**src/rtl/haar_pkg.sv**
```systemverilog
// Shared widths, FSM encoding and lane packing for the Haar feature fetch path.
package haar_pkg;
  localparam int WORD_W    = 16;
  localparam int ROM_LANES = 4;
  localparam int LANE_W    = WORD_W * ROM_LANES;

  typedef enum logic [1:0] {
    ST_IDLE   = 2'd0,
    ST_ISSUE  = 2'd1,
    ST_WAIT   = 2'd2,
    ST_FINISH = 2'd3
  } fetch_state_e;

  function automatic logic [LANE_W-1:0] pack_lanes(
    input logic [WORD_W-1:0] q0,
    input logic [WORD_W-1:0] q1,
    input logic [WORD_W-1:0] q2,
    input logic [WORD_W-1:0] q3
  );
    return {q3, q2, q1, q0};
  endfunction
endpackage

```
**src/rtl/haar_feature_assembler.sv**
```systemverilog
// Collects returning lane words into one feature record and signals when the
// record can move into the output register.
module haar_feature_assembler
  import haar_pkg::*;
#(
  parameter int WPF          = 4,
  parameter int READ_LATENCY = 1
) (
  input  logic                  clk,
  input  logic                  reset_n,
  input  logic                  rden_i,
  input  logic [WORD_W-1:0]     q0_i,
  input  logic [WORD_W-1:0]     q1_i,
  input  logic [WORD_W-1:0]     q2_i,
  input  logic [WORD_W-1:0]     q3_i,
  input  logic                  out_valid_i,
  input  logic                  out_ready_i,
  output logic                  xfer_o,
  output logic                  empty_o,
  output logic [WPF*LANE_W-1:0] data_o
);
  localparam int SLOT_W = (WPF > 1) ? $clog2(WPF) : 1;

  logic [READ_LATENCY-1:0] vld_q, vld_d;
  logic [SLOT_W-1:0]       slot_q, slot_d;
  logic                    full_q, full_d;
  logic [WPF*LANE_W-1:0]   data_q, data_d;
  logic                    capture_s;

  assign capture_s = vld_q[READ_LATENCY-1];
  assign xfer_o    = full_q & (~out_valid_i | out_ready_i);
  // Empty only once no word is pending in the read pipeline or the slots.
  assign empty_o   = ~full_q & (slot_q == '0) & (vld_q == '0);
  assign data_o    = data_q;

  // Next state of the read-return pipeline, slot pointer and full flag.
  always_comb begin
    vld_d  = READ_LATENCY'({vld_q, rden_i});
    slot_d = slot_q;
    data_d = data_q;
    full_d = full_q & ~xfer_o;
    if (capture_s) begin
      data_d[slot_q*LANE_W +: LANE_W] = pack_lanes(q0_i, q1_i, q2_i, q3_i);
      if (slot_q == SLOT_W'(WPF-1)) begin
        slot_d = '0;
        full_d = 1'b1;
      end else begin
        slot_d = slot_q + SLOT_W'(1);
      end
    end else begin
      slot_d = slot_q;
    end
  end

  // Assembly state registers.
  always_ff @(posedge clk or negedge reset_n) begin
    if (!reset_n) begin
      vld_q  <= '0;
      slot_q <= '0;
      full_q <= 1'b0;
      data_q <= '0;
    end else begin
      vld_q  <= vld_d;
      slot_q <= slot_d;
      full_q <= full_d;
      data_q <= data_d;
    end
  end
endmodule

```
**src/rtl/haar_feature_fetch.sv**
```systemverilog
// Sequences reads from the four Haar lane ROMs and hands packed feature
// records downstream over valid/ready.
module haar_feature_fetch
  import haar_pkg::*;
#(
  parameter int ADDR_W            = 13,
  parameter int WORDS_PER_FEATURE = 4,
  parameter int READ_LATENCY      = 1,
  parameter int CNT_W             = 12
) (
  input  logic                                clk,
  input  logic                                reset_n,
  input  logic                                start,
  input  logic [ADDR_W-1:0]                   base_addr,
  input  logic [CNT_W-1:0]                    feature_count,
  output logic                                busy,
  output logic                                done,
  output logic [ADDR_W-1:0]                   rom_addr,
  output logic                                rom_rden,
  input  logic [WORD_W-1:0]                   q_0,
  input  logic [WORD_W-1:0]                   q_1,
  input  logic [WORD_W-1:0]                   q_2,
  input  logic [WORD_W-1:0]                   q_3,
  output logic                                feat_valid,
  input  logic                                feat_ready,
  output logic [WORDS_PER_FEATURE*LANE_W-1:0] feat_data,
  output logic [CNT_W-1:0]                    feat_index,
  output logic                                feat_last
);
  localparam int WSEL_W = (WORDS_PER_FEATURE > 1) ? $clog2(WORDS_PER_FEATURE) : 1;

  fetch_state_e                        state_q;
  logic                                busy_q, done_q, rden_q;
  logic [ADDR_W-1:0]                   addr_q;
  logic [CNT_W-1:0]                    count_q, issued_q, out_idx_q;
  logic [WSEL_W-1:0]                   word_q;
  logic                                feat_valid_q, feat_last_q;
  logic [WORDS_PER_FEATURE*LANE_W-1:0] feat_data_q, asm_data_s;
  logic [CNT_W-1:0]                    feat_index_q;
  logic                                xfer_s, asm_empty_s, last_accept_s, run_start_s;

  assign run_start_s   = (state_q == ST_IDLE) & ~busy_q & start;
  assign last_accept_s = feat_valid_q & feat_ready & feat_last_q;

  haar_feature_assembler #(
    .WPF          (WORDS_PER_FEATURE),
    .READ_LATENCY (READ_LATENCY)
  ) u_asm (
    .clk         (clk),
    .reset_n     (reset_n),
    .rden_i      (rden_q),
    .q0_i        (q_0),
    .q1_i        (q_1),
    .q2_i        (q_2),
    .q3_i        (q_3),
    .out_valid_i (feat_valid_q),
    .out_ready_i (feat_ready),
    .xfer_o      (xfer_s),
    .empty_o     (asm_empty_s),
    .data_o      (asm_data_s)
  );

  // Run sequencer: address generation, issue bursts and completion pulse.
  always_ff @(posedge clk or negedge reset_n) begin
    if (!reset_n) begin
      state_q  <= ST_IDLE;
      busy_q   <= 1'b0;
      done_q   <= 1'b0;
      rden_q   <= 1'b0;
      addr_q   <= '0;
      count_q  <= '0;
      issued_q <= '0;
      word_q   <= '0;
    end else begin
      case (state_q)
        ST_IDLE: begin
          done_q <= 1'b0;
          if (busy_q) begin
            busy_q <= 1'b0;
          end else if (run_start_s) begin
            busy_q   <= 1'b1;
            count_q  <= feature_count;
            issued_q <= '0;
            word_q   <= '0;
            if (feature_count == '0) begin
              state_q <= ST_FINISH;
            end else begin
              state_q <= ST_ISSUE;
              rden_q  <= 1'b1;
              addr_q  <= base_addr;
            end
          end
        end
        ST_ISSUE: begin
          if (word_q == WSEL_W'(WORDS_PER_FEATURE-1)) begin
            rden_q   <= 1'b0;
            issued_q <= issued_q + CNT_W'(1);
            state_q  <= ST_WAIT;
          end else begin
            addr_q <= addr_q + ADDR_W'(1);
            word_q <= word_q + WSEL_W'(1);
          end
        end
        ST_WAIT: begin
          if (asm_empty_s) begin
            if (issued_q != count_q) begin
              state_q <= ST_ISSUE;
              rden_q  <= 1'b1;
              addr_q  <= addr_q + ADDR_W'(1);
              word_q  <= '0;
            end else if (last_accept_s) begin
              state_q <= ST_FINISH;
            end
          end
        end
        ST_FINISH: begin
          done_q  <= 1'b1;
          state_q <= ST_IDLE;
        end
        default: begin
          state_q <= ST_IDLE;
          rden_q  <= 1'b0;
        end
      endcase
    end
  end

  // Output record register and per-run record index.
  always_ff @(posedge clk or negedge reset_n) begin
    if (!reset_n) begin
      feat_valid_q <= 1'b0;
      feat_data_q  <= '0;
      feat_index_q <= '0;
      feat_last_q  <= 1'b0;
      out_idx_q    <= '0;
    end else if (run_start_s) begin
      out_idx_q <= '0;
    end else if (xfer_s) begin
      feat_valid_q <= 1'b1;
      feat_data_q  <= asm_data_s;
      feat_index_q <= out_idx_q;
      feat_last_q  <= (out_idx_q == count_q - CNT_W'(1));
      out_idx_q    <= out_idx_q + CNT_W'(1);
    end else if (feat_ready) begin
      feat_valid_q <= 1'b0;
    end else begin
      feat_valid_q <= feat_valid_q;
    end
  end

  assign busy       = busy_q;
  assign done       = done_q;
  assign rom_addr   = addr_q;
  assign rom_rden   = rden_q;
  assign feat_valid = feat_valid_q;
  assign feat_data  = feat_data_q;
  assign feat_index = feat_index_q;
  assign feat_last  = feat_last_q;
endmodule

```
**config.mk**
```make
export PLATFORM = ihp-sg13g2
export DESIGN_NAME = haar_feature_fetch
export DESIGN_NICKNAME = d
export VERILOG_FILES = /design/src/rtl/haar_pkg.sv /design/src/rtl/haar_feature_assembler.sv /design/src/rtl/haar_feature_fetch.sv
export SDC_FILE = /design/constraint.sdc
export NUM_CORES = 1
export LEC_CHECK = 0
export BUFFER_PORTS_ARGS = -buffer_cell sg13g2_buf_4
export CAP_MARGIN = 20
export CORE_UTILIZATION = 45
export CTS_CLUSTER_DIAMETER = 50
export DETAILED_ROUTE_END_ITERATION = 7
export GPL_TIMING_DRIVEN = 0
export PLACE_DENSITY = 0.69
export SKIP_CTS_REPAIR_TIMING = 1
export SYNTH_ARGS = -nofsm -noshare
export SYNTH_HDL_FRONTEND = slang
export SYNTH_HIERARCHICAL = 1
export SYNTH_SLANG_ARGS = --single-unit
```
**constraint.sdc**
```tcl
create_clock -name clk -period 3.7 [get_ports clk]
set_clock_uncertainty 0.15 [all_clocks]
set_input_delay 0.185 -clock clk [delete_from_list [all_inputs] [get_ports clk]]
set_output_delay 0.185 -clock clk [all_outputs]
set_load 0.05 [all_outputs]
```
## After elaboration in Yosys (flattened, before gate mapping)

Cells that the tools add are included.

- Multiplexer cells: 43
- Eq/ne operators: 15
- Add/sub/neg operators: 7
- Reductions and logical operators: 16
- Shift-type cells: 2
- Bitwise logic cells: 15

Operator list:

| operator | count |
|---|---|
| 256-bit bitwise mux | 1 |
| 64-bit by 34-bit variable shift with 256-bit output, first input constant | 1 |
| 64-bit by 34-bit variable part select with 256-bit output | 1 |
| 13-bit 2-to-1 mux | 6 |
| 12-bit 2-to-1 mux | 5 |
| 13-bit case mux with 3 select lines | 1 |
| 8-bit negation with 34-bit output | 1 |
| 2-bit 2-to-1 mux | 13 |
| 12-bit by 1-bit adder with 12-bit output, second input constant | 2 |
| 12-bit case mux with 2 select lines | 1 |
| 2-bit inequality test, second input constant | 7 |
| 7-bit AND reduction | 2 |
| 13-bit by 1-bit adder with 13-bit output, second input constant | 1 |
| 12-bit equality test | 1 |
| 12-bit zero test | 1 |
| 1-bit 2-to-1 mux | 12 |
| 12-bit inequality test | 1 |
| 12-bit by 1-bit subtractor with 12-bit output, second input constant | 1 |
| 1-bit bitwise AND | 8 |
| 2-bit equality test, second input constant | 4 |
| 2-bit case mux with 4 select lines | 1 |
| 2-bit nonzero test | 4 |
| 1-bit NOT | 6 |
| 2-bit case mux with 3 select lines | 1 |
| 13 further kinds | 16 |

- Input bits: 93
- Register bits: 586
- Output and inout port bits: 286

## Logic depth before layout (Yosys ltp)

Gate-level depths: netlist (run 1).

- Depth after elaboration: 7
- Gate-level depth with buffers: 10
- Mapped depth without buffers: 8

## Modules after synthesis

Netlist (run 1), hierarchy kept.

Modules (own cells, without submodules):

| module | area an instance (um^2) | instances | cells an instance | sequential area each (um^2) |
|---|---|---|---|---|
| haar_feature_fetch | 24,670.0 | 1 | 959 | 15,970.3 |
| haar_feature_assembler | 18,586.7 | 1 | 561 | 12,737.1 |

## Worst setup path before layout (run 1)

Ideal clock, no wire load.

- Kind: register -> register
- Start point: register feat_valid_q (netlist: feat_valid)
- End point: register out_idx_q[11]
- Slack: 2.062 ns
- Stages on the path, launching flop included: 10
- Path buffers: 1
- Data arrival time: 1.365 ns
- Library setup time: 0.123 ns
- Cell sequence: dfrbpq_1 nand2b_1 and2_1 and4_1 buf_2 nand4_1 nor3_2 nand3_1 xor2_1 nor2_1

- Cells in the longest elaborated chain, start to end: 4

RTL lines:

| element | RTL line | RTL |
|---|---|---|
| start: declaration | haar_feature_fetch.sv:37 | `logic feat_valid_q, feat_last_q;` |
| start signal: assignment | haar_feature_fetch.sv:147 | `feat_valid_q <= feat_valid_q;` |
| 1-bit NOT | haar_feature_assembler.sv:31 | `assign xfer_o = full_q & (~out_valid_i \| out_ready_i);` |
| 1-bit OR | haar_feature_assembler.sv:31 |  |
| 1-bit bitwise AND | haar_feature_assembler.sv:31 |  |
| named net xfer_s | haar_feature_fetch.sv:40 | `logic xfer_s, asm_empty_s, last_accept_s, run_start_s;` |
| 2-bit nonzero test (no source line) | - |  |
| end signal: assignment | haar_feature_fetch.sv:143 | `out_idx_q <= out_idx_q + CNT_W'(1);` |
| end: declaration | haar_feature_fetch.sv:35 | `logic [CNT_W-1:0] count_q, issued_q, out_idx_q;` |

The timed path passes the listed nets, and every way through them passes these cells.
A chain may end at the register's enable or synchronous reset.

## Worst setup path in the final report (run 1)

- Start point: register state_q[0]
- End point: register feat_data_q[89] (netlist: feat_data[89])

- Cells in the longest elaborated chain, start to end: 5

RTL lines:

| element | RTL line | RTL |
|---|---|---|
| start: declaration | haar_feature_fetch.sv:32 | `fetch_state_e state_q;` |
| start signal: assignment | haar_feature_fetch.sv:66 | `state_q <= ST_IDLE;` |
| start signal: assignment | haar_feature_fetch.sv:86 | `state_q <= ST_FINISH;` |
| start signal: assignment | haar_feature_fetch.sv:88 | `state_q <= ST_ISSUE;` |
| 2-bit zero test | haar_feature_fetch.sv:42 | `assign run_start_s = (state_q == ST_IDLE) & ~busy_q & start;` |
| 1-bit bitwise AND (2 in series) | haar_feature_fetch.sv:42 |  |
| 1-bit NOT (no source line) | - |  |
| 2-bit AND reduction (no source line) | - |  |
| end signal: assignment | haar_feature_fetch.sv:140 | `feat_data_q <= asm_data_s;` |
| end: declaration | haar_feature_fetch.sv:38 | `logic [WORDS_PER_FEATURE*LANE_W-1:0] feat_data_q, asm_data_s;` |

No other way between the ends.

==> results of run 1 <==
how the worst min path moves through the flow:
stage | slack (ns) | endpoint | start | cells past startpoint
floorplan | 0.13 | busy | reset_n | 0
global placement | 0.08 | u_asm/capture_s | rom_rden | 0
detailed placement | 0.07 | u_asm/capture_s | rom_rden | 0
CTS | -0.18 | count_q[7] | feature_count[7] | 3
global route | 0.03 | state_q[1] | start | 5
finish | 0.06 | state_q[1] | start | 5
state kept, by name, summed over array words and instances (netlist names), 2 cells and up:
register,flops
count_q,12
feat_data,256
feat_index,12
issued_q,12
out_idx_q,12
rom_addr,13
state_q,2
u_asm/data_o,256
u_asm/slot_q,2
word_q,2
power by group through the flow:
| stage | Combinational [mW] | Clock [mW] | Sequential (mW) |
|---|---|---|---|
| CTS | 10.7 | 7.03 | 14.2 |
| floorplan | 4.74 | 0 | 16.2 |
| detailed placement | 10.6 | 0 | 14.2 |
| finish | 10.6 | 7.00 | 14.2 |
| global placement | 10.1 | 0 | 14.3 |
| global route | 11.2 | 7.26 | 14.4 |
cell type report:
class                           instances  area [um^2]  area share (%)
Multi-Input combinational cell        815        12500            21.9
Clock inverter                         38          276           0.481
Sequential cell                       586        28700            50.1
Buffer                                 98         1890            3.30
Inverter                               21          114           0.199
Timing Repair Buffer                  649         8270            14.4
Clock buffer                          126         5540            9.66
metal layers:
metal   wire [um]  track usage [%]
Metal2      49300             23.5
Metal3      42800             16.6
Metal4       1190            0.138
Metal5         25                0
synth_stat cells, types with 2 or more instances:
cell type,count
xor2_1,12
mux2_2,4
nand2b_1,10
buf_16,15
buf_2,29
or4_1,2
dfrbpq_1,586
nor3_1,7
nor4_1,9
a21o_1,11
nor2b_1,4
and3_1,3
o21ai_1,50
nor4_2,2
a22oi_1,11
nand2_1,31
inv_1,21
a21oi_1,20
xnor2_1,25
nand4_1,7
nor3_2,2
nand3_1,23
buf_8,28
buf_1,12
buf_4,14
nor2_2,5
nor2_1,30
and2_1,7
mux2_1,532
stage by stage:
| stage | std cells | setup slack [ns] | setup TNS (ns) | hold WS (ns) | instance area, um^2 |
|---|---|---|---|---|---|
| 3_5_place_dp | 2079 | 1.09 | 0 | 0.0725 | 50100 |
| 3_3_place_gp | 1898 | -0.661 | -186.17 | 0.0781 | 48700 |
| 5_1_grt | 2333 | 0.920 | 0 | 0.0282 | 57300 |
| 6_report | 2333 | 1.23 | 0 | 0.0574 | 57300 |
| 4_1_cts | 2243 | 1.07 | 0 | -0.175 | 55900 |
| 2_1_floorplan | 1520 | 2.06 | 0 | 0.131 | 43300 |
worst max-delay path, cell delays in order (launching register included):
cell	delay [ns]
dfrbpq_1	0.18
buf_8	0.07
buf_1	0.14
nor2_2	0.15
nand2_1	0.23
nand2_1	0.08
buf_2	0.14
buf_8	0.11
buf_1	0.31
buf_2	0.22
buf_1	0.30
mux2_1	0.24
kinds of logic (layout without fill, tap and decap cells):
group                  after synthesis  in the layout
flip-flops                         586            586
multiplexers                       536            536
AND/OR/NAND/NOR                    149            149
buffers and inverters              119            932
AO/OA/AOI/OAI                       93             93
XOR/XNOR                            37             37
==> results.md, run 1 <==
- The power share of the combinational group is 33.5%.
- The overall power is 31.8 mW.
- The slack of the worst reg-to-reg path is 1.23 ns.
- The count of antenna-violating nets left after detailed routing is 0.
- The worst path needs 2.47 ns of the cycle, external delays included.
- After filler insertion, the fill cell instance count of the layout stands at 4,195.
- Buffers inserted during clock tree synthesis total 106.
- The fraction of power spent switching nets is 27.6%.
- The mux cell area share after synthesis is 22.5%.
- The count of different cell masters after synthesis is 37.
- The sequential cell area fraction in the yosys report is 66.4%.
- The first-pass iteration count of the detailed router is 4.
- The first global-routing pass estimated 133,000 um of wire.
- The critical path starts at state_q[0].
- Summing the areas of all and, or, nand and nor instances in the mapped netlist gives 3.15% of the synthesized area.
- Cell internal power was estimated by the tool at 23.0 mW.
- The top cell types in the final layout, fill and taps aside, are 586 x dfrbpq_1, 532 x mux2_1, 392 x buf_4.
- The final hold violation count is 0.
- In the synthesized netlist the dominant register cell turns out to be dfrbpq_1.
- The library cell used most frequently in the layout, excluding fill and tap cells, is dfrbpq_1.
- The number of antenna repair diodes is 0.
- By area, the combinational part of the netlist is dominated by multiplexers.
- The post-detailed-route wirelength per cell is 40.0 um.
- The flow ran to the end, but the final reports show violations.
- Derived from the worst setup path, the maximum achievable clock frequency is 405 MHz.
- Data on the critical path is required at its endpoint by 3.76 ns.
- The ratio of cells with drive above 1 in the final layout is 26.9%.
- The power density over the cells is 554 nW/um^2.
- Global routing finished with a remaining overflow of 0.
- The biggest area contributor in the post-synthesis netlist is dfrbpq_1.
- Once layout is complete, the utilization of the core stands at 60.5%.
- Entering global routing, the biggest net connects 17 pins.
- The worst ir drop on vdd is 8.10 mV.
- In this run the critical register-to-register path is captured at feat_data[89].
- The max-fanout violation count is 1.
- The core region is 94,800 um^2.
- The number of maximum-capacitance violations is 0.
- The number of setup violations in the final report is 0.
- The clock latency of the later-clocked register in the worst-skew pair is 0.34 ns.
- Setup repair after global routing left no endpoint under its margin.
- The kind of launch point of the worst setup path is a flip-flop.
- The clock tree root buffer cell is buf_16.
- The part of the cycle the worst path needs is 66.7%.
- The area overhead of the layout relative to synthesis is 32.6%.
- The share of total power dissipated in sequential elements is 44.5%.
- In this run, the number of DRC markers left after iteration 0 of detailed routing was 638.
- Measured against its own limit, the worst slew margin works out to 69.9%.
- The number of global-route vias before repair is 15,900.
- The xor/xnor cell area share of the yosys netlist is 1.24%.
- After detailed routing, the number of remaining DRC violations is 0.
- The kind of capture point of the worst setup path is a flip-flop.
- The count of mapped cells out of synthesis is 1,520.
- The final reports fail on max-fanout violations.
- The total die area is 119,000 um^2.
- Data arrives at the worst endpoint at 2.53 ns.
- Of the post-synthesis cell area, the dominant cell type holds 66.4%.
- Summed over all layers, the routed wires come to 93,300 um.
- The initial antenna violation count is 0.
- The post-layout net count is 2,370.
- The worst setup path is of the reg -> reg kind.
- For this design the static power due to leakage is 2960 nW.
- Averaged over all synthesized cells, the footprint is 28.5 um^2.
- The clock tree from TritonCTS is built.
- Detailed routing inserted a total of 14,600 vias.
- The count of port buffers added during placement is 378.
- By area the synthesized netlist is led by dfrbpq_1 66%, mux2_1 22%, buf_16 1.6%.
- No sink is reached through more buffers than the 3 on the longest clock path.
- The effective utilization at floorplan is 45.6%.
- In the global route stage, overall resource usage came out at 9.92%.
- The number of nets in the synthesized netlist is 1,613.
- The register clock-pin slew on the reported worst setup and hold paths is 0.02 ns.
- The most critical setup path has its endpoint at feat_data[89].
- Routability-driven placement finished with a final weighted congestion of 0.552.
- For the pin with the worst max-slew slack, the measured transition is 0.754 ns.
- Synthesis inferred 586 register bits.
- The clock tree synthesis step divided the H-tree into 4 levels.
- The compound-gate portion of the synthesized area is 2.10%.
- The number of pins exceeding their max-slew limit in the final report is 0.
- The number of I/O pins is 379.
- The well-tap cell count is 0.
- The number of clock sinks seen by CTS is 586.
- Of all nets on the critical path, the largest fanout is 8.
- The die is 345 um tall.
- The area of the mapped netlist is 43,300 um^2.
- The clock network is responsible for 22.0% of the overall power.
- The vias per cell is 6.27.
- For the worst flop-to-flop path, the logic depth is 11.
- Row generation in the floorplan step produced 81 rows.
- The worst min-delay path class is in -> reg.
- In this run the power spent charging and discharging nets is 8.76 mW.
- Yosys printed 4 warnings.
- The worst register-to-register path begins at state_q[0].
- The estimated wirelength of the detail-placed design is 71,300 um.
- The overall die width is 345 um.
Note: power is estimated with default switching activity, not from simulation.
==> run 2: changes to the inputs <==
--- a/config.mk
+++ b/config.mk
@@ -11,7 +11,7 @@
 export CTS_CLUSTER_DIAMETER = 50
 export DETAILED_ROUTE_END_ITERATION = 7
 export GPL_TIMING_DRIVEN = 0
-export PLACE_DENSITY = 0.69
+export PLACE_DENSITY = 0.71
 export SKIP_CTS_REPAIR_TIMING = 1
 export SYNTH_ARGS = -nofsm -noshare
 export SYNTH_HDL_FRONTEND = slang
==> constraint.sdc (replaced) <==
create_clock -name clk -period 2.11 [get_ports clk]
set_clock_uncertainty 0.15 [all_clocks]
set_input_delay 0.1055 -clock clk [delete_from_list [all_inputs] [get_ports clk]]
set_output_delay 0.1055 -clock clk [all_outputs]
set_load 0.05 [all_outputs]
==> results.md, run 2 (same netlist as run 1, synthesis figures left out) <==
- The run finished, with violations left.
- The final reports fail on max-fanout violations.
- After floorplanning, the core was sized to cover 94,800 um^2.
- The wire length on Metal3 is 42,800 um.
- STA puts the critical path data arrival time at 2.15 ns.
- Across the run, the number of max-cap violations was 0.
- Counting along the longest clock path gives a buffer depth of 3.
- The routed design has 93,700 um of wire.
- The floorplan has 81 rows.
- The first-pass iteration count of the detailed router is 5.
- Setup repair after global routing left no endpoint under its margin.
- Of the available clock period, the critical path in the final layout requires 97.8%.
- Buffers placed on the I/O ports in this run total 378.
- Setup slack closes at 0.0454 ns.
- The worst setup path is captured at a flip-flop.
- The max-fanout violation count is 1.
- After clock tree synthesis, the clock-pin slew on the worst setup and hold paths is 0.02 ns.
- The wire length of the first global-routing pass is 133,000 um.
- For the finished layout, the period the worst path requires is 2.06 ns.
- The flow inserted 0 tap cells.
- In this run, CTS created clock tree buffers numbering 109.
- The number of global-route vias before repair is 15,800.
- After legalization and detailed placement, the total HPWL measured 71,200 um.
- The DRC violation count after routing is 0.
- For this configuration, the core starts out at a cell density of 45.6%.
- After detailed routing, the number of vias per cell comes to 6.29.
- The largest single stage delay on the critical path is 0.28 ns.
- Entering global routing, the biggest net connects 17 pins.
- The instance area after placement is 50,000 um^2.
- At the placement stage, the worst setup path has a slack of -0.482 ns.
- The power density over the cells is 971 nW/um^2.
- The later pin in the worst-skew pair is clocked with a latency of 0.36 ns.
- The endpoint required time on the critical path is 2.20 ns.
- The final hold violation count is 0.
- The achievable clock frequency is 484 MHz.
- The overall via count from detail_route is 14,700.
- The post-detailed-route wirelength per cell is 40.0 um.
- In this run the number of H-tree levels came out at 4.
- Relative to the synthesized area, the layout overhead comes to 32.9%.
- The first-iteration detailed-routing DRC count is 798.
- In the detailed route, the total length drawn on Metal4 is 1250 um.
- The post-layout net count is 2,378.
- The total die area is 119,000 um^2.
- The overall power is 55.8 mW.
- At the pin with the least slew margin, the transition time is 0.518 ns.
- For this design the top-level I/O count stands at 379.
- The worst min-delay path class is reg -> reg.
- The root buffer cell chosen for the clock tree is buf_16.
- The cell type of the slowest stage on the worst timing path is buf_1.
- The worst setup path is launched from a flip-flop.
- 0 antenna diodes ended up in the layout.
- The clock tree from TritonCTS is built.
- The summed area of non-filler cells in the final layout is 57,500 um^2.
- The maximum fanout encountered on the critical timing path is 8.
- The number of setup violations in the final report is 0.
- Leaving out fill and tap cells, the most frequent cells in the layout are 586 x dfrbpq_1, 532 x mux2_1, 396 x buf_4.
- The detailed router put a total of 49,700 um of wire on Metal2.
- The detail route stage leaves a number of antenna-violating nets equal to 0.
- The die is 345 um wide.
- The layout filler cell count is 4,214.
- The leakage power is 2950 nW.
- The library cell used most frequently in the layout, excluding fill and tap cells, is dfrbpq_1.
- The number of pins exceeding their max-slew limit in the final report is 0.
- Traced cell by cell, the critical path runs through buf_8 -> buf_1 -> nor2_2 -> nand2_2 -> nand2_1 -> buf_2 -> buf_8 -> buf_4 -> buf_2 -> buf_1 -> mux2_1.
- Of the cells placed in the final design, the portion with a size suffix greater than 1 is 27.6%.
- The worst ir drop on vdd is 14.8 mV.
- Headroom to the max-slew limit came out at 79.4%.
- The clock drives 586 sinks.
- The total routing resource utilization after global routing is 9.97%.
- The remaining global-route overflow is 0.
- The final RePlAce weighted congestion is 0.548.
- The die is 345 um tall.
- By startpoint and endpoint, the worst setup path is classified as reg -> reg.
- Final hold analysis gives a worst-case slack of 0.0755 ns.
- The initial antenna violation count is 0.
-- run 2: cell types whose count changed in the layout (fill, tap and decap cells not counted), sizes merged --
cell         change
dlygate4sd3      +1
inv              +4
buf              +5
-- run 2: worst paths after layout --
check | start | end | slack [ns] | cells after the start
worst max-delay path | state_q[1] | feat_data[209] | 0.05 | 11
max in group asynchronous | reset_n | u_asm/data_o[189] | 0.55 | 6
worst max register to register | state_q[1] | feat_data[209] | 0.05 | 11
min in group asynchronous | reset_n | out_idx_q[3] | 0.39 | 3
worst min register to register | rom_rden | u_asm/capture_s | 0.08 | 0
worst min-delay path | rom_rden | u_asm/capture_s | 0.08 | 0
-- run 2: layout make-up --
class / instances / area, um^2 / share of cell area (%)
sequential: 586 / 28700 / 49.9
buffer: 98 / 1890 / 3.30
inverter: 21 / 114 / 0.199
clock buffer: 127 / 5560 / 9.68
multi-input combinational: 815 / 12500 / 21.8
clock inverter: 42 / 279 / 0.486
timing repair buffer: 654 / 8370 / 14.6
-- run 2: worst max-delay path, delay by kind of cell, from the launching register on --
kind	cells	cell delay, ns
buffers and inverters	7	1.07
AND/OR/NAND/NOR	3	0.36
multiplexers	1	0.23
flip-flops	1	0.18
-- run 2: report_power, final --
group / switching [mW] / total [mW] / internal (mW)
clock network: 3.77 / 12.3 / 8.50
logic: 9.44 / 18.7 / 9.27
registers: 2.22 / 24.9 / 22.6
-- run 2: per-layer routing --
| layer | GRT usage, % | vias up | share of wire [%] |
|---|---|---|---|
| Metal1 | - | 7458 | - |
| Metal2 | 23.7 | 7112 | 53 |
| Metal3 | 16.7 | 169 | 46 |
| Metal4 | 0.0708 | 2 | 1.3 |
| Metal5 | 0 | - | 0.018 |
-- run 2: through the flow --
| step | setup TNS, ns | util, % | std cells |
|---|---|---|---|
| detailed placement | -73.11 | 52.8 | 2076 |
| floorplan | 0 | - | 1520 |
| CTS | -71.16 | 58.9 | 2245 |
| global placement | -1050.60 | 51.4 | 1898 |
| global route | 0 | 60.6 | 2343 |
| finish | 0 | 60.6 | 2343 |
==> run 3: changes to the inputs <==
--- a/config.mk
+++ b/config.mk
@@ -11,7 +11,7 @@
 export CTS_CLUSTER_DIAMETER = 50
 export DETAILED_ROUTE_END_ITERATION = 7
 export GPL_TIMING_DRIVEN = 0
-export PLACE_DENSITY = 0.71
+export PLACE_DENSITY = 0.69
 export SKIP_CTS_REPAIR_TIMING = 1
 export SYNTH_ARGS = -nofsm -noshare
 export SYNTH_HDL_FRONTEND = slang
==> constraint.sdc (replaced) <==
create_clock -name clk -period 2.1 [get_ports clk]
set_clock_uncertainty 0.15 [all_clocks]
set_input_delay 0.105 -clock clk [delete_from_list [all_inputs] [get_ports clk]]
set_output_delay 0.105 -clock clk [all_outputs]
set_load 0.05 [all_outputs]
==> results.md, run 3 (same netlist as run 1, synthesis figures left out) <==
- In the layout the commonest cells are 586 x dfrbpq_1, 532 x mux2_1, 396 x buf_4.
- The worst hold path terminates at u_asm/capture_s.
- The number of buffers created by CTS is 106.
- At the end of routability-driven placement, the weighted congestion stood at 0.552.
- The maximum root-to-sink buffer count is 3.
- Together, buffers and inverters on the worst path number 7.
- The part of the cycle the worst path needs is 94.3%.
- The launch point of the worst hold path is rom_rden.
- The start of the worst register-to-register path is state_q[1].
- The tree is rooted in a buf_16.
- Counting stages on the worst path, the most repeated cell is buf_2.
- The number of pins exceeding their max-slew limit in the final report is 0.
- The max-fanout violation count is 1.
- Data on the critical path is required at its endpoint by 2.16 ns.
- The worst min-delay path class is reg -> reg.
- The tightest hold path in the finished design has a slack of 0.0770 ns.
- The largest stage delay on the critical path is 0.21 ns.
- CTS saw 586 sinks.
- The relative slew slack is 78.3%.
- The origin of the worst setup path is state_q[1].
- Along the worst path, the maximum fanout reaches 8.
- The critical path goes through buf_8 -> buf_1 -> nor2_2 -> nand2_2 -> nand2_1 -> buf_2 -> buf_8 -> buf_4 -> buf_2 -> buf_2 -> mux2_1.
- The power density over the cells is 974 nW/um^2.
- The smallest clock period supported by the final layout is computed as 1.98 ns.
- For this run the aggregate overflow at the end of global routing stands at 0.
- The worst-case IR drop observed on VDD is 14.3 mV.
- The clock latency of the later-clocked register in the worst-skew pair is 0.34 ns.
- For this run, design rule violations remaining after detail routing come to 0.
- The tool flagged a number of max-cap violations equal to 0.
- The number of global-route vias before repair is 15,900.
- The number of I/O pins is 379.
- In this run the vertical extent of the chip is 345 um.
- Row generation in the floorplan step produced 81 rows.
- The vias per cell is 6.27.
- Setup violations remaining at the end of the flow were counted as 0.
- The final hold violation count is 0.
- The core region is 94,800 um^2.
- The ratio of cells with drive above 1 in the final layout is 28.0%.
- In this run the number of H-tree levels came out at 4.
- The leakage power is 2960 nW.
- In this run the critical register-to-register path is captured at feat_data[89].
- The overall power is 56.0 mW.
- Along the worst hold path, the cell count comes to 0.
- The data arrival time at the worst-slack endpoint is 2.05 ns.
- Measured along the x axis, the die boundary spans 345 um.
- The wire length after detailed routing is 93,400 um.
- The first global-routing pass estimated 133,000 um of wire.
- The count of antenna-violating nets left after detailed routing is 0.
- The die covers 119,000 um^2.
- The checks that failed: max-fanout violations.
- At the pin with the least slew margin, the transition time is 0.545 ns.
- The first-pass iteration count of the detailed router is 5.
- The estimated wirelength of the detail-placed design is 71,300 um.
- Across all layers, the routed design uses 14,700 vias.
- The flow ran to the end, but the final reports show violations.
- The critical path is of the reg -> reg type.
- The area overhead of the layout relative to synthesis is 32.9%.
- The critical path's top delay family is buffers and inverters.
- For this block, the initial DRC count from the detailed router was 622.
- The largest net degree at the start of global routing is 17.
- The worst register-to-register path has a depth of 11.
- The most frequent standard cell in the layout excluding fill and tap cells is dfrbpq_1.
- The post-layout net count is 2,378.
- Timing would allow up to 505 MHz.
- The well-tap cell count is 0.
- The total routing resource utilization after global routing is 9.92%.
- TritonCTS built the clock tree.
- The register clock-pin slew on the reported worst setup and hold paths is 0.02 ns.
- After detailed routing, the average wire length per cell comes to 39.9 um.
- The initial antenna violation count was 0.
- The effective utilization at floorplan is 45.6%.
- Port buffering added 378 buffers.
- The cell type of the slowest stage on the worst timing path is buf_2.
- The final standard cell utilization of the core is 60.7%.
- STA classifies the critical path startpoint as a flip-flop.
- Setup slack on the worst reg-to-reg path comes out at 0.12 ns.
- The worst setup path is captured at a flip-flop.
==> run 3: cell count changes in the layout (fill, tap and decap cells not counted) <==
cell       before  now
buf_2          44   51
inv_1          43   37
buf_1         178  173
inv_2          16   14
antennanp       0    1
inv_4           4    8
==> run 3: through the flow <==
stage / cells / TNS [ns] / area, um^2 / setup WS (ns)
after CTS: 2243 / -70.01 / 55900 / -0.533
after floorplan: 1520 / 0 / 43300 / 0.462
after detailed placement: 2079 / -67.69 / 50100 / -0.505
final: 2342 / 0 / 57500 / 0.120
after global routing: 2341 / -0.0302 / 57500 / -0.0222
after global placement: 1898 / -1064.79 / 48700 / -2.18
==> run 3: power by group <==
part           switching (mW)  internal, mW
clock                    3.80          8.51
combinational            9.45          9.33
sequential               2.20          22.7
total                    15.5          40.6
==> run 3: worst max path at each step <==
stage,endpoint,slack (ns),cells past startpoint
after floorplan,out_idx_q[11],0.46,9
after global placement,feat_data[80],-2.18,1
after detailed placement,feat_data[66],-0.51,11
after CTS,feat_data[63],-0.53,11
after global routing,feat_data[89],-0.02,11
final,feat_data[89],0.12,11
==> run 3: routing by layer <==
metal | track usage (%) | share of wire (%) | wire, um
Metal3 | 16.6 | 46 | 42800
Metal4 | 0.138 | 1.1 | 1010
Metal2 | 23.5 | 53 | 49600
Metal5 | 0 | 0 | 0
==> run 3: area by class of cell <==
cell class                 instances  area [um^2]
fill                            4189        37300
sequential                       586        28700
multi-input combinational        815        12500
timing repair buffer             657         8420
clock buffer                     126         5540
buffer                            98         1890
clock inverter                    38          276
inverter                          21          114
antenna                            1         5.44
==> run 3: worst reg2reg max path: stages, from the launching register on <==
cell      delay, ns
dfrbpq_1       0.18
buf_8          0.08
buf_1          0.14
nor2_2         0.15
nand2_2        0.13
nand2_1        0.06
buf_2          0.13
buf_8          0.11
buf_4          0.16
buf_2          0.15
buf_2          0.21
mux2_1         0.22
